`src/rtl/mem_port_arbiter.sv`:
```
// mem_port_arbiter: two-port round-robin front end for the unified memory.
// Ports: cpu_* (port 0) and dbg_* (port 1) req/gnt/ack, mem_* macro side,
// busy/owner status. Every output is registered; Reset is sync active-high.
module mem_port_arbiter #(
  parameter int AW      = 32,
  parameter int DW      = 32,
  parameter int MEM_LAT = 2
) (
  input  logic          Clk,
  input  logic          Reset,
  input  logic          cpu_req,
  input  logic          cpu_we,
  input  logic [AW-1:0] cpu_addr,
  input  logic [DW-1:0] cpu_wdata,
  output logic          cpu_gnt,
  output logic          cpu_ack,
  output logic [DW-1:0] cpu_rdata,
  input  logic          dbg_req,
  input  logic          dbg_we,
  input  logic [AW-1:0] dbg_addr,
  input  logic [DW-1:0] dbg_wdata,
  output logic          dbg_gnt,
  output logic          dbg_ack,
  output logic [DW-1:0] dbg_rdata,
  output logic          mem_en,
  output logic          mem_we,
  output logic [AW-1:0] mem_addr,
  output logic [DW-1:0] mem_wdata,
  input  logic [DW-1:0] mem_rdata,
  output logic          busy,
  output logic          owner
);

  localparam int CW = (MEM_LAT > 1) ? $clog2(MEM_LAT) : 1;
  localparam logic [CW-1:0] CNT_INIT = CW'(MEM_LAT - 1);

  typedef enum logic [1:0] {IDLE, BUSY, RESP} state_t;

  state_t state, stateNext;

  logic [CW-1:0] cnt, cntN;
  logic          lastGrant, lastGrantN;
  logic          anyReq, winner;

  logic          cpuGntN, dbgGntN, cpuAckN, dbgAckN;
  logic [DW-1:0] cpuRdataN, dbgRdataN;
  logic          memEnN, memWeN;
  logic [AW-1:0] memAddrN;
  logic [DW-1:0] memWdataN;
  logic          busyN, ownerN;

  assign anyReq = cpu_req | dbg_req;
  // On a tie the port that did not win last time takes it.
  assign winner = (cpu_req & dbg_req) ? ~lastGrant : dbg_req;

  always_ff @(posedge Clk) begin
    if (Reset) begin
      state     <= IDLE;
      cnt       <= '0;
      lastGrant <= 1'b1;
      cpu_gnt   <= 1'b0;
      dbg_gnt   <= 1'b0;
      cpu_ack   <= 1'b0;
      dbg_ack   <= 1'b0;
      cpu_rdata <= '0;
      dbg_rdata <= '0;
      mem_en    <= 1'b0;
      mem_we    <= 1'b0;
      mem_addr  <= '0;
      mem_wdata <= '0;
      busy      <= 1'b0;
      owner     <= 1'b0;
    end else begin
      state     <= stateNext;
      cnt       <= cntN;
      lastGrant <= lastGrantN;
      cpu_gnt   <= cpuGntN;
      dbg_gnt   <= dbgGntN;
      cpu_ack   <= cpuAckN;
      dbg_ack   <= dbgAckN;
      cpu_rdata <= cpuRdataN;
      dbg_rdata <= dbgRdataN;
      mem_en    <= memEnN;
      mem_we    <= memWeN;
      mem_addr  <= memAddrN;
      mem_wdata <= memWdataN;
      busy      <= busyN;
      owner     <= ownerN;
    end
  end

  always_comb begin
    stateNext = state;
    unique case (state)
      IDLE:    if (anyReq) stateNext = BUSY;
      BUSY:    if (cnt == '0) stateNext = RESP;
      RESP:    stateNext = IDLE;
      default: stateNext = IDLE;
    endcase
  end

  always_comb begin
    cntN       = cnt;
    lastGrantN = lastGrant;
    cpuGntN    = 1'b0;
    dbgGntN    = 1'b0;
    cpuAckN    = 1'b0;
    dbgAckN    = 1'b0;
    cpuRdataN  = cpu_rdata;
    dbgRdataN  = dbg_rdata;
    memEnN     = mem_en;
    memWeN     = mem_we;
    memAddrN   = mem_addr;
    memWdataN  = mem_wdata;
    busyN      = busy;
    ownerN     = owner;
    unique case (state)
      IDLE: begin
        if (anyReq) begin
          lastGrantN = winner;
          ownerN     = winner;
          memEnN     = 1'b1;
          memWeN     = winner ? dbg_we : cpu_we;
          memAddrN   = winner ? dbg_addr : cpu_addr;
          memWdataN  = winner ? dbg_wdata : cpu_wdata;
          cpuGntN    = ~winner;
          dbgGntN    = winner;
          cntN       = CNT_INIT;
          busyN      = 1'b1;
        end
      end
      BUSY: begin
        if (cnt == '0) begin
          memEnN  = 1'b0;
          memWeN  = 1'b0;
          cpuAckN = ~owner;
          dbgAckN = owner;
          // mem_we still reflects the access being finished here.
          if (!mem_we) begin
            if (owner) dbgRdataN = mem_rdata;
            else       cpuRdataN = mem_rdata;
          end
        end else begin
          cntN = cnt - CW'(1);
        end
      end
      RESP: busyN = 1'b0;
      default: ;
    endcase
  end

endmodule

```
`config.mk`:
```
export PLATFORM = asap7
export DESIGN_NAME = mem_port_arbiter
export DESIGN_NICKNAME = d
export VERILOG_FILES = /design/src/rtl/mem_port_arbiter.sv
export SDC_FILE = /design/constraint.sdc
export NUM_CORES = 1
export LEC_CHECK = 0
export BUFFER_PORTS_ARGS = -buffer_cell BUFx2_ASAP7_75t_R
export CAP_MARGIN = 25
export CORE_MARGIN = 1
export CORE_UTILIZATION = 45
export CORNER = BC
export CTS_CLUSTER_SIZE = 40
export DETAILED_ROUTE_END_ITERATION = 10
export GPL_ROUTABILITY_DRIVEN = 0
export GPL_TIMING_DRIVEN = 1
export PLACE_DENSITY = 0.73
export SLEW_MARGIN = 20
export SYNTH_ARGS = -nofsm -noshare
export SYNTH_HDL_FRONTEND = slang
export SYNTH_SLANG_ARGS = --single-unit
```
`constraint.sdc`:
```
# times in ps, capacitances in fF
create_clock -name Clk -period 230 [get_ports Clk]
set_input_delay 11.5 -clock Clk [delete_from_list [all_inputs] [get_ports Clk]]
set_output_delay 11.5 -clock Clk [all_outputs]
set_load 2 [all_outputs]
```
# ---- Word level (Yosys, flattened, before mapping)
# Index checks and enable logic that the tools add are counted.
dict set report totals {
  reg_bits 140
  inputBits 166
  output_inout_bits 136
  elab_cells 57
}
dict set report classes {
  addsub 1
  eq_ne 4
  mux 15
  bitwise_logic 10
  reduce_logical 12
}
# cell count
set op_table {}
lappend op_table {{2-to-1 mux 32 bit} 2}
lappend op_table {{NOT 1 bit} 8}
lappend op_table {{case mux 1 bit (2 select lines)} 4}
lappend op_table {{AND reduction 2 bit} 4}
lappend op_table {{AND reduction 4 bit} 2}
lappend op_table {{2-to-1 mux 1 bit} 6}
lappend op_table {{OR reduction 3 bit} 2}
lappend op_table {{2-to-1 mux 2 bit} 2}
lappend op_table {{inequality test 2 bit, second input constant} 2}
lappend op_table {{case mux 2 bit (2 select lines)} 1}
lappend op_table {{nonzero test 2 bit} 2}
lappend op_table {{AND reduction 3 bit} 1}
lappend op_table {{== test 2 x 1 -> 1 bit, second input constant} 1}
lappend op_table {{== test 2 bit, second input constant} 1}
lappend op_table {{logical NOT 2 bit} 1}
lappend op_table {{bitwise AND 1 bit} 1}
lappend op_table {{OR 1 bit} 1}
lappend op_table {{subtractor 1 bit, second input constant} 1}

# ---- Logic depth before layout (Yosys ltp)
# Gate-level depths: netlist of run 1.
dict set report depth {
  depth_word 5
  mapped_depth 6
  depth_no_buf 4
}

# ---- Worst setup path after synthesis of run 1
# OpenSTA, ideal clock, no wires.
dict set report synth_timing {
  kind {reg-to-reg}
  start {register state[1]}
  end {register cpu_rdata[10]}
  setup_ps 15.2
  arrival_ps 160.1
  required_ps 214.8
  path_slack_ps 54.7
  stages_incl_launch_ff 7
  path_buffers 2
  synth_period_minus_slack_ps 175.3
  path_cell_list {DFFHQNx1 > INVx1 > OR5x1 > BUFx6f > BUFx6f > NAND2x1 > OA211x2}
}
dict set report synth_via {
  elab_chain_cells 2
}
# element line
set synth_rtl {}
lappend synth_rtl {{start, declared} 39} ;# state_t state, stateNext;
lappend synth_rtl {{start signal, assigned} 74} ;# state <= stateNext;
lappend synth_rtl {{== test 2 x 1 -> 1 bit} 117} ;# unique case (state)
lappend synth_rtl {{AND reduction 4 bit (no line)} n/a}
lappend synth_rtl {{end signal, assigned} 81} ;# cpu_rdata <= cpuRdataN;
lappend synth_rtl {{end, declared} 17} ;# output logic [DW-1:0] cpu_rdata,
# No other way between the ends.
# A chain may end at the register's enable or synchronous reset.

# ---- Worst setup path in the final report of run 1
dict set report layout_timing {
  start {register state[1]}
  end {register dbg_rdata[18]}
}
dict set report layout_via {
  elab_chain_cells 2
}
# element line
set layout_rtl {}
lappend layout_rtl {{== test 2 x 1 -> 1 bit} 117}
lappend layout_rtl {{AND reduction 4 bit (no line)} n/a}
lappend layout_rtl {{end signal, assigned} 82} ;# dbg_rdata <= dbgRdataN;
lappend layout_rtl {{end, declared} 24} ;# output logic [DW-1:0] dbg_rdata,
# No other way between the ends.

==> results of run 1 <==
## state kept, by name (all words and copies together), names as in the netlist
register   flops
cpu_rdata     32
busy           1
mem_en         1
mem_wdata     32
owner          1
mem_addr      32
state          2
cnt            1
dbg_ack        1
cpu_ack        1
lastGrant      1
dbg_rdata     32
mem_we         1
dbg_gnt        1
cpu_gnt        1
## stage by stage
| stage | power (mW) | hold slack, ps |
|---|---|---|
| global route | 3.05 | -0.384 |
| global placement | 1.80 | 28.4 |
| floorplan | 1.61 | 21.7 |
| detailed placement | 1.80 | 28.8 |
| finish | 2.98 | 1.14 |
| CTS | 2.95 | -16.2 |
## final cells by class
cell class | instances | area (um2) | share of cell area
flip-flops and latches | 140 | 40.8 | 0.283
clock inverters | 8 | 0.977 | 0.00677
repair buffers | 614 | 45.7 | 0.317
multi-input cells | 413 | 42.2 | 0.293
inverters | 143 | 6.30 | 0.0436
clock buffers | 23 | 5.22 | 0.0362
well taps | 106 | 3.09 | 0.0214
## worst paths after layout
kind	from	end
setup / recovery	state[1]	dbg_rdata[18]
hold / removal	dbg_addr[26]	mem_addr[26]
setup reg to reg	state[1]	dbg_rdata[18]
hold reg to reg	owner	cpu_ack
## synthesized netlist by cell type
cell	count
AO21x1	66
INVx2	2
AOI21x1	3
OAI21x1	4
AND3x1	5
OA21x2	2
NAND2x1	128
OR3x1	3
AO221x1	1
INVx1	141
OA211x2	193
BUFx2	48
BUFx3	15
AO32x1	1
BUFx6f	8
NOR2x1	1
OR5x1	2
AND2x2	3
DFFHQNx1	140
AND2x4	1
## critical path: cells and delay by family, from the launching register on
family,cells,cell delay (ps)
buf+inv,3,58
simple gates,2,57
flops,1,53
compound gates,1,22
## power breakdown
group / switching (mW) / total [mW] / internal, mW / leakage, nW
combinational: 0.347 / 0.773 / 0.426 / 61.3
clock: 0.408 / 1.08 / 0.671 / 5.68
sequential: 0.0689 / 1.13 / 1.06 / 22.7
total: 0.824 / 2.98 / 2.16 / 89.6
## layer usage
layer,vias up,global-route usage,wire (um)
M1,3702,-,-
M2,4733,0.242,949
M3,768,0.222,1320
M4,164,0.0694,399
M5,0,0.0401,140
M6,0,0,0
M7,-,0,0
## cells by family after synthesis
family          synth area share
flops                      0.428
simple gates               0.133
compound gates             0.310
buf+inv                    0.129
==> impl_metrics.xml, run 1 <==
<?xml version="1.0" encoding="UTF-8"?>
<metrics>
  <group name="finish">
    <metric name="final_area" unit="um2">144</metric>
    <metric name="layout_commonest_cell" unit="">BUFx2</metric>
    <metric name="stdcell_count" unit="">1447</metric>
    <metric name="diodes" unit="">0</metric>
    <metric name="layout.core_utilization" unit="">0.697</metric>
    <metric name="nNetsFinal" unit="">1495</metric>
    <metric name="fillers" unit="">959</metric>
    <metric name="area_delta_synth_final" unit="%">51.5</metric>
    <metric name="mostFrequentLayoutCells" unit="">BUFx2 (596), OA211x2 (193), INVx1 (140), DFFHQNx1 (140), NAND2x1 (128)</metric>
    <metric name="drive_gt1_frac" unit="">0.633</metric>
  </group>
  <group name="status">
    <metric name="outcome" unit="">completed</metric>
  </group>
  <group name="grt">
    <metric name="global_route.overflow_total" unit="">0</metric>
    <metric name="via_count_of_the_first_global_routing_pass" unit="">8605</metric>
    <metric name="maximum_number_of_pins_on_one_net_before_global_route_repair" unit="">88</metric>
    <metric name="grt_usage" unit="">0.117</metric>
    <metric name="grt_first_pass_wirelength" unit="um">4230</metric>
  </group>
  <group name="placed_design">
    <metric name="placed_area" unit="um2">117</metric>
    <metric name="post-dp-hpwl" unit="um">1780</metric>
    <metric name="dp.cells" unit="">1122</metric>
    <metric name="dp_worst_setup_slack" unit="ps">33.1</metric>
    <metric name="numPortBuffers" unit="">301</metric>
  </group>
  <group name="critical_path">
    <metric name="cp_cell_sequence" unit="">INVx1, OR5x2, BUFx6f, NAND2x1, OA211x2, BUFx2</metric>
    <metric name="critPathCaptureType" unit="">flip-flop</metric>
    <metric name="critical_path.max_stage_delay" unit="ps">53</metric>
    <metric name="cp_max_fo" unit="">53</metric>
    <metric name="ff2ff_path_depth" unit="">6</metric>
    <metric name="worst-r2r-setup-slack" unit="ps">16</metric>
    <metric name="crit_slowest_cell" unit="">DFFHQNx1</metric>
    <metric name="worst_ep_required_time" unit="ps">283</metric>
    <metric name="timing_worst_setup_path_type" unit="">reg -&gt; reg</metric>
    <metric name="critical_path_arrival" unit="ps">267</metric>
    <metric name="setup.worst_path.start_class" unit="">flip-flop</metric>
  </group>
  <group name="detailed_routing">
    <metric name="detail_route.first_pass.iterations" unit="">4</metric>
    <metric name="drc" unit="">0</metric>
    <metric name="drt.antenna.violating_nets" unit="">0</metric>
    <metric name="route.detailed.wl_per_inst" unit="um">1.94</metric>
    <metric name="drt_iter0_markers" unit="">227</metric>
    <metric name="average_via_count_per_standard_cell" unit="">6.47</metric>
    <metric name="vias" unit="">9367</metric>
    <metric name="drt-total-wl" unit="um">2810</metric>
  </group>
  <group name="clock_network">
    <metric name="cts_tree" unit="">done</metric>
    <metric name="cts_setup_buffers" unit="">0</metric>
    <metric name="clock_sinks" unit="">140</metric>
    <metric name="clkSlewWorstSetupHoldPaths" unit="ps">13</metric>
    <metric name="cells_resized_by_post_cts_repair" unit="">0</metric>
    <metric name="insertion_delay" unit="ps">61</metric>
    <metric name="cts_made_buffers" unit="">17</metric>
    <metric name="clock_path_buffers" unit="">2</metric>
    <metric name="clock_tree.htree_level_count" unit="">4</metric>
    <metric name="root_buffer" unit="">BUFx4</metric>
    <metric name="cts-hold-fix-buffers" unit="">231</metric>
  </group>
  <group name="synth">
    <metric name="netlist_instances" unit="">767</metric>
    <metric name="synth_fp_nets" unit="">933</metric>
    <metric name="synth_sequential_area_ratio" unit="">0.428</metric>
    <metric name="yosys.area.top_type_share" unit="">0.428</metric>
    <metric name="synth_top_area_cell" unit="">DFFHQNx1</metric>
    <metric name="yosysUniqueCellTypes" unit="">20</metric>
    <metric name="yosysWarningCount" unit="">1</metric>
    <metric name="post_synth_main_area_contributors" unit="">DFFHQNx1 (43%), OA211x2 (24%), NAND2x1 (12%)</metric>
    <metric name="syn_avg_cell_area" unit="um2">0.124</metric>
    <metric name="syn_area" unit="um2">95.3</metric>
    <metric name="ys_seq_elements" unit="">140</metric>
  </group>
  <group name="timing">
    <metric name="timing.slew.headroom" unit="">0.609</metric>
    <metric name="tns" unit="ps">0</metric>
    <metric name="finalSetupViolations" unit="">0</metric>
    <metric name="timing_max_transition_violations_final" unit="">0</metric>
    <metric name="final.min_clock_period" unit="ps">214</metric>
    <metric name="hold_viol_final" unit="">0</metric>
    <metric name="slew_at_the_pin_closest_to_its_max_slew_limit" unit="ps">125</metric>
    <metric name="max_clock_freq" unit="MHz">4670</metric>
    <metric name="fin_skew" unit="ps">3.40</metric>
    <metric name="grt_setup_unrepaired" unit="">no</metric>
    <metric name="postLayoutSetupSlackWorst" unit="ps">15.9</metric>
    <metric name="layout_worst_path_cycle_share" unit="">0.931</metric>
  </group>
  <group name="floorplan">
    <metric name="ioPinCount" unit="">302</metric>
    <metric name="fp.dieH" unit="um">16.6</metric>
    <metric name="floorplan.initialDensity" unit="">0.460</metric>
    <metric name="die_w" unit="um">16.6</metric>
    <metric name="coreArea" unit="um2">207</metric>
    <metric name="die_ar" unit="um2">274</metric>
    <metric name="floorplan.rows" unit="">53</metric>
  </group>
  <group name="job">
    <metric name="cap_violations" unit="">0</metric>
  </group>
  <group name="pwr">
    <metric name="leakage" unit="nW">89.6</metric>
    <metric name="peakVddDrop" unit="mV">8.09</metric>
    <metric name="pwr_density_cell" unit="nW/um2">20600</metric>
  </group>
  <group name="min_path">
    <metric name="min_path_type" unit="">in -&gt; reg</metric>
    <metric name="hold_depth" unit="">4</metric>
  </group>
</metrics>
Power figures use the tool's default switching activity.
==> run 2: changes to the inputs <==
Clock period 230 ps to 270 ps, I/O delays scaled along.
==> impl_metrics.xml, run 2 (synthesized netlist as in run 1, its figures left out) <==
<?xml version="1.0" encoding="UTF-8"?>
<metrics>
  <group name="detailed_routing">
    <metric name="average_via_count_per_standard_cell" unit="">6.45</metric>
    <metric name="drt.antenna.violating_nets" unit="">0</metric>
    <metric name="drt_iter0_markers" unit="">303</metric>
    <metric name="dr_wl_m4" unit="um">375</metric>
    <metric name="drt-total-wl" unit="um">2670</metric>
    <metric name="drc" unit="">0</metric>
    <metric name="detail_route.first_pass.iterations" unit="">4</metric>
    <metric name="route.detailed.wl_per_inst" unit="um">1.88</metric>
    <metric name="vias" unit="">9129</metric>
    <metric name="m3_wirelength" unit="um">1250</metric>
    <metric name="wl_m2" unit="um">911</metric>
  </group>
  <group name="finish">
    <metric name="layout_commonest_cell" unit="">BUFx2</metric>
    <metric name="area_delta_synth_final" unit="%">48.9</metric>
    <metric name="nNetsFinal" unit="">1462</metric>
    <metric name="drive_gt1_frac" unit="">0.624</metric>
    <metric name="diodes" unit="">0</metric>
    <metric name="mostFrequentLayoutCells" unit="">BUFx2 (569), OA211x2 (193), INVx1 (140), DFFHQNx1 (140), NAND2x1 (128)</metric>
  </group>
  <group name="critical_path">
    <metric name="timing_worst_setup_path_type" unit="">reg -&gt; reg</metric>
    <metric name="critPathCaptureType" unit="">flip-flop</metric>
    <metric name="setup.worst_path.start_class" unit="">flip-flop</metric>
    <metric name="worst_path_dominant_cell_family" unit="">simple AND/OR/NAND/NOR gates</metric>
    <metric name="cp_max_fo" unit="">64</metric>
    <metric name="cp_cell_sequence" unit="">INVx1, OR5x2, BUFx6f, NAND2x1, OA211x2, BUFx2</metric>
    <metric name="worst_ep_required_time" unit="ps">322</metric>
    <metric name="critical_path_arrival" unit="ps">278</metric>
    <metric name="crit_slowest_cell" unit="">DFFHQNx1</metric>
    <metric name="critPathBufInv" unit="">3</metric>
    <metric name="critical_path.max_stage_delay" unit="ps">52</metric>
  </group>
  <group name="clock_network">
    <metric name="cts_made_buffers" unit="">17</metric>
    <metric name="cts_tree" unit="">done</metric>
    <metric name="insertion_delay" unit="ps">60</metric>
    <metric name="cts-hold-fix-buffers" unit="">231</metric>
    <metric name="cts_setup_buffers" unit="">0</metric>
    <metric name="root_buffer" unit="">BUFx4</metric>
    <metric name="clkSlewWorstSetupHoldPaths" unit="ps">13</metric>
    <metric name="cells_resized_by_post_cts_repair" unit="">0</metric>
    <metric name="clock_path_buffers" unit="">2</metric>
    <metric name="clock_sinks" unit="">140</metric>
    <metric name="clock_tree.htree_level_count" unit="">4</metric>
  </group>
  <group name="timing">
    <metric name="layout_worst_path_cycle_share" unit="">0.837</metric>
    <metric name="hold_viol_final" unit="">0</metric>
    <metric name="timing_max_transition_violations_final" unit="">0</metric>
    <metric name="slew_at_the_pin_closest_to_its_max_slew_limit" unit="ps">123</metric>
    <metric name="tns" unit="ps">0</metric>
    <metric name="final.min_clock_period" unit="ps">226</metric>
    <metric name="max_clock_freq" unit="MHz">4420</metric>
    <metric name="hold-worst-slack" unit="ps">3.69</metric>
    <metric name="finalSetupViolations" unit="">0</metric>
    <metric name="grt_setup_unrepaired" unit="">no</metric>
    <metric name="timing.slew.headroom" unit="">0.615</metric>
    <metric name="fin_skew" unit="ps">2.95</metric>
  </group>
  <group name="pwr">
    <metric name="leakage" unit="nW">88.0</metric>
    <metric name="peakVddDrop" unit="mV">6.48</metric>
    <metric name="pwr_density_cell" unit="nW/um2">18100</metric>
  </group>
  <group name="placed_design">
    <metric name="post-dp-hpwl" unit="um">1730</metric>
    <metric name="numPortBuffers" unit="">301</metric>
  </group>
  <group name="min_path">
    <metric name="min_path_type" unit="">in -&gt; reg</metric>
  </group>
  <group name="floorplan">
    <metric name="fp.dieH" unit="um">16.6</metric>
    <metric name="ioPinCount" unit="">302</metric>
    <metric name="die_ar" unit="um2">274</metric>
    <metric name="floorplan.rows" unit="">53</metric>
    <metric name="floorplan.initialDensity" unit="">0.460</metric>
    <metric name="die_w" unit="um">16.6</metric>
    <metric name="coreArea" unit="um2">207</metric>
  </group>
  <group name="status">
    <metric name="outcome" unit="">completed</metric>
  </group>
  <group name="grt">
    <metric name="maximum_number_of_pins_on_one_net_before_global_route_repair" unit="">70</metric>
    <metric name="via_count_of_the_first_global_routing_pass" unit="">8501</metric>
    <metric name="grt_first_pass_wirelength" unit="um">4120</metric>
    <metric name="global_route.overflow_total" unit="">0</metric>
    <metric name="grt_usage" unit="">0.114</metric>
  </group>
  <group name="job">
    <metric name="cap_violations" unit="">0</metric>
  </group>
</metrics>
[run 2: changes by cell type in the layout (fill, tap and decap cells not counted), sizes merged]
cell  change
BUF      -31
INV       -1
[run 2: final timing paths]
kind	start	endpoint	slack [ps]	cells past startpoint
worst max register to register	state[1]	dbg_rdata[21]	44	6
worst min register to register	owner	cpu_ack	40	1
worst min-delay path	dbg_addr[2]	mem_addr[2]	4	4
worst max-delay path	state[1]	dbg_rdata[21]	44	6
[run 2: power breakdown]
part	switching [mW]	internal [mW]
clock network	0.342	0.623
registers	0.0581	0.902
logic	0.290	0.350
[run 2: metrics by stage]
| stage | util | area, um2 | total power, mW | instances | setup WS (ps) |
|---|---|---|---|---|---|
| after floorplan | - | 95.3 | 1.37 | 767 | 94.7 |
| after global placement | 0.560 | 116 | 1.53 | 1117 | 71.4 |
| after detailed placement | 0.560 | 116 | 1.53 | 1117 | 69.5 |
| after CTS | 0.673 | 139 | 2.56 | 1380 | 60.5 |
| after global routing | 0.685 | 142 | 2.63 | 1415 | 45.2 |
| final | 0.685 | 142 | 2.57 | 1415 | 43.9 |
[run 2: per-layer routing]
layer	vias up	share of wire	track usage
M7	-	0	0
M6	0	0	0
M5	0	0.050	0.0406
M4	168	0.14	0.0612
M3	699	0.47	0.216
M2	4625	0.34	0.242
M1	3637	-	-
[run 2: area by class of cell]
cell class	instances	area, um2
Sequential cell	140	40.8
Tap cell	106	3.09
Clock inverter	7	0.875
Fill cell	963	65.2
Timing Repair Buffer	581	42.9
Multi-Input combinational cell	413	42.2
Inverter	143	6.30
Clock buffer	25	5.73
[run 2: tightest hold or removal path, stage by stage]
cell and delay [ps]:
BUFx2 10, OA211x2 16, AO21x1 9, OA211x2 17
==> run 3: changes to the inputs <==
Clock period 270 ps to 220 ps, I/O delays scaled along.
==> impl_metrics.xml, run 3 (synthesized netlist as in run 1, its figures left out) <==
<?xml version="1.0" encoding="UTF-8"?>
<metrics>
  <group name="status">
    <metric name="outcome" unit="">completed</metric>
  </group>
  <group name="floorplan">
    <metric name="coreArea" unit="um2">207</metric>
    <metric name="die_w" unit="um">16.6</metric>
    <metric name="die_ar" unit="um2">274</metric>
    <metric name="floorplan.rows" unit="">53</metric>
    <metric name="floorplan.initialDensity" unit="">0.460</metric>
    <metric name="fp.dieH" unit="um">16.6</metric>
    <metric name="ioPinCount" unit="">302</metric>
  </group>
  <group name="grt">
    <metric name="maximum_number_of_pins_on_one_net_before_global_route_repair" unit="">58</metric>
    <metric name="grt_first_pass_wirelength" unit="um">4180</metric>
    <metric name="via_count_of_the_first_global_routing_pass" unit="">8592</metric>
    <metric name="global_route.overflow_total" unit="">0</metric>
    <metric name="grt_usage" unit="">0.115</metric>
  </group>
  <group name="clock_network">
    <metric name="clock_tree.htree_level_count" unit="">4</metric>
    <metric name="clkSlewWorstSetupHoldPaths" unit="ps">13</metric>
    <metric name="cells_resized_by_post_cts_repair" unit="">0</metric>
    <metric name="clock_path_buffers" unit="">2</metric>
    <metric name="clock_sinks" unit="">140</metric>
    <metric name="cts_made_buffers" unit="">17</metric>
    <metric name="root_buffer" unit="">BUFx4</metric>
    <metric name="cts_tree" unit="">done</metric>
    <metric name="cts_setup_buffers" unit="">0</metric>
    <metric name="insertion_delay" unit="ps">62</metric>
  </group>
  <group name="finish">
    <metric name="final_area" unit="um2">145</metric>
    <metric name="fillers" unit="">943</metric>
    <metric name="mostFrequentLayoutCells" unit="">BUFx2 (604), OA211x2 (193), INVx1 (140), DFFHQNx1 (140), NAND2x1 (128)</metric>
    <metric name="diodes" unit="">0</metric>
    <metric name="nNetsFinal" unit="">1508</metric>
    <metric name="area_delta_synth_final" unit="%">52.5</metric>
    <metric name="area.sequential" unit="um2">40.8</metric>
    <metric name="layout_commonest_cell" unit="">BUFx2</metric>
    <metric name="stdcell_count" unit="">1461</metric>
    <metric name="drive_gt1_frac" unit="">0.637</metric>
    <metric name="multiInputGateArea" unit="um2">42.2</metric>
  </group>
  <group name="placed_design">
    <metric name="post-dp-hpwl" unit="um">1780</metric>
    <metric name="dp.cells" unit="">1126</metric>
    <metric name="placed_area" unit="um2">117</metric>
    <metric name="numPortBuffers" unit="">301</metric>
    <metric name="dp_worst_setup_slack" unit="ps">32.2</metric>
  </group>
  <group name="detailed_routing">
    <metric name="average_via_count_per_standard_cell" unit="">6.45</metric>
    <metric name="detail_route.first_pass.iterations" unit="">4</metric>
    <metric name="wl_m2" unit="um">953</metric>
    <metric name="drt_iter0_markers" unit="">264</metric>
    <metric name="drt.antenna.violating_nets" unit="">0</metric>
    <metric name="route.detailed.wl_per_inst" unit="um">1.90</metric>
    <metric name="vias" unit="">9430</metric>
    <metric name="drt-total-wl" unit="um">2780</metric>
    <metric name="drc" unit="">0</metric>
    <metric name="dr_wl_m4" unit="um">372</metric>
    <metric name="m3_wirelength" unit="um">1310</metric>
  </group>
  <group name="timing">
    <metric name="finalSetupViolations" unit="">0</metric>
    <metric name="timing.slew.headroom" unit="">0.579</metric>
    <metric name="grt_setup_unrepaired" unit="">no</metric>
    <metric name="layout_worst_path_cycle_share" unit="">0.943</metric>
    <metric name="hold_viol_final" unit="">0</metric>
    <metric name="fin_skew" unit="ps">3.72</metric>
    <metric name="postLayoutSetupSlackWorst" unit="ps">12.4</metric>
    <metric name="slew_at_the_pin_closest_to_its_max_slew_limit" unit="ps">135</metric>
    <metric name="final.min_clock_period" unit="ps">208</metric>
    <metric name="timing_max_transition_violations_final" unit="">0</metric>
    <metric name="max_clock_freq" unit="MHz">4820</metric>
    <metric name="tns" unit="ps">0</metric>
  </group>
  <group name="critical_path">
    <metric name="critical_path_arrival" unit="ps">261</metric>
    <metric name="worst-r2r-setup-slack" unit="ps">12</metric>
    <metric name="worst_ep_required_time" unit="ps">274</metric>
    <metric name="cp_max_fo" unit="">50</metric>
    <metric name="timing_worst_setup_path_type" unit="">reg -&gt; reg</metric>
    <metric name="ff2ff_path_depth" unit="">5</metric>
    <metric name="setup.worst_path.start_class" unit="">flip-flop</metric>
    <metric name="critPathCaptureType" unit="">flip-flop</metric>
    <metric name="cp_cell_sequence" unit="">OR5x2, BUFx6f, NAND2x1, OA211x2, BUFx2</metric>
    <metric name="r2r-start" unit="">state[0]</metric>
    <metric name="critPathBufInv" unit="">2</metric>
    <metric name="timing.rr.end" unit="">cpu_rdata[19]</metric>
    <metric name="worst_path_dominant_cell_family" unit="">simple AND/OR/NAND/NOR gates</metric>
    <metric name="crit_slowest_cell" unit="">DFFHQNx1</metric>
    <metric name="critical_path.max_stage_delay" unit="ps">51</metric>
  </group>
  <group name="min_path">
    <metric name="hold_depth" unit="">4</metric>
    <metric name="worstHoldEndpoint" unit="">mem_wdata[19]</metric>
    <metric name="min_path_type" unit="">in -&gt; reg</metric>
    <metric name="worst_hold_startpoint" unit="">dbg_wdata[19]</metric>
  </group>
  <group name="pwr">
    <metric name="pwr_density_cell" unit="nW/um2">21300</metric>
    <metric name="peakVddDrop" unit="mV">7.44</metric>
    <metric name="post-layout-total-power" unit="mW">3.10</metric>
    <metric name="leakage" unit="nW">90.4</metric>
  </group>
  <group name="job">
    <metric name="cap_violations" unit="">0</metric>
  </group>
</metrics>
[run 3: worst reg2reg max path, stage by stage, from the launching register on]
cell	delay, ps
DFFHQNx1	51
OR5x2	46
BUFx6f	24
NAND2x1	44
OA211x2	22
BUFx2	13
[run 3: final cells by class]
type | instances | area share
Timing Repair Buffer | 627 | 0.320
Sequential cell | 140 | 0.281
Clock buffer | 22 | 0.0332
Inverter | 143 | 0.0434
Multi-Input combinational cell | 413 | 0.291
Clock inverter | 10 | 0.0102
Tap cell | 106 | 0.0213
[run 3: worst max path at each step]
stage	start	to	slack (ps)	depth (start not counted)
floorplan	state[1]	cpu_rdata[10]	45	6
global placement	state[0]	dbg_rdata[20]	35	4
detailed placement	state[1]	mem_wdata[6]	32	6
CTS	state[0]	dbg_rdata[24]	23	5
global route	state[0]	cpu_rdata[18]	16	5
finish	state[0]	cpu_rdata[19]	12	5
[run 3: metrics by stage]
step	hold slack, ps	util
2_1_floorplan	21.2	-
3_3_place_gp	27.4	0.564
3_5_place_dp	27.5	0.564
4_1_cts	-18.3	0.676
5_1_grt	0.00829	0.701
6_report	1.63	0.701
[run 3: what timing repair did]
item                                    4_1_cts  5_1_grt
endpoints found under the setup margin        0        0
hold buffers                                232       71
hold endpoints to repair                    136       39
[run 3: where the power goes]
part,switching [mW],total [mW],internal [mW]
logic,0.368,0.815,0.447
registers,0.0705,1.18,1.11
clock network,0.448,1.11,0.658
[run 3: metal layers]
metal	vias up	share of wire	GRT usage
M6	0	0	0
M7	-	0	0
M5	0	0.050	0.0446
M4	162	0.13	0.0622
M1	3729	-	-
M3	735	0.47	0.214
M2	4804	0.34	0.249
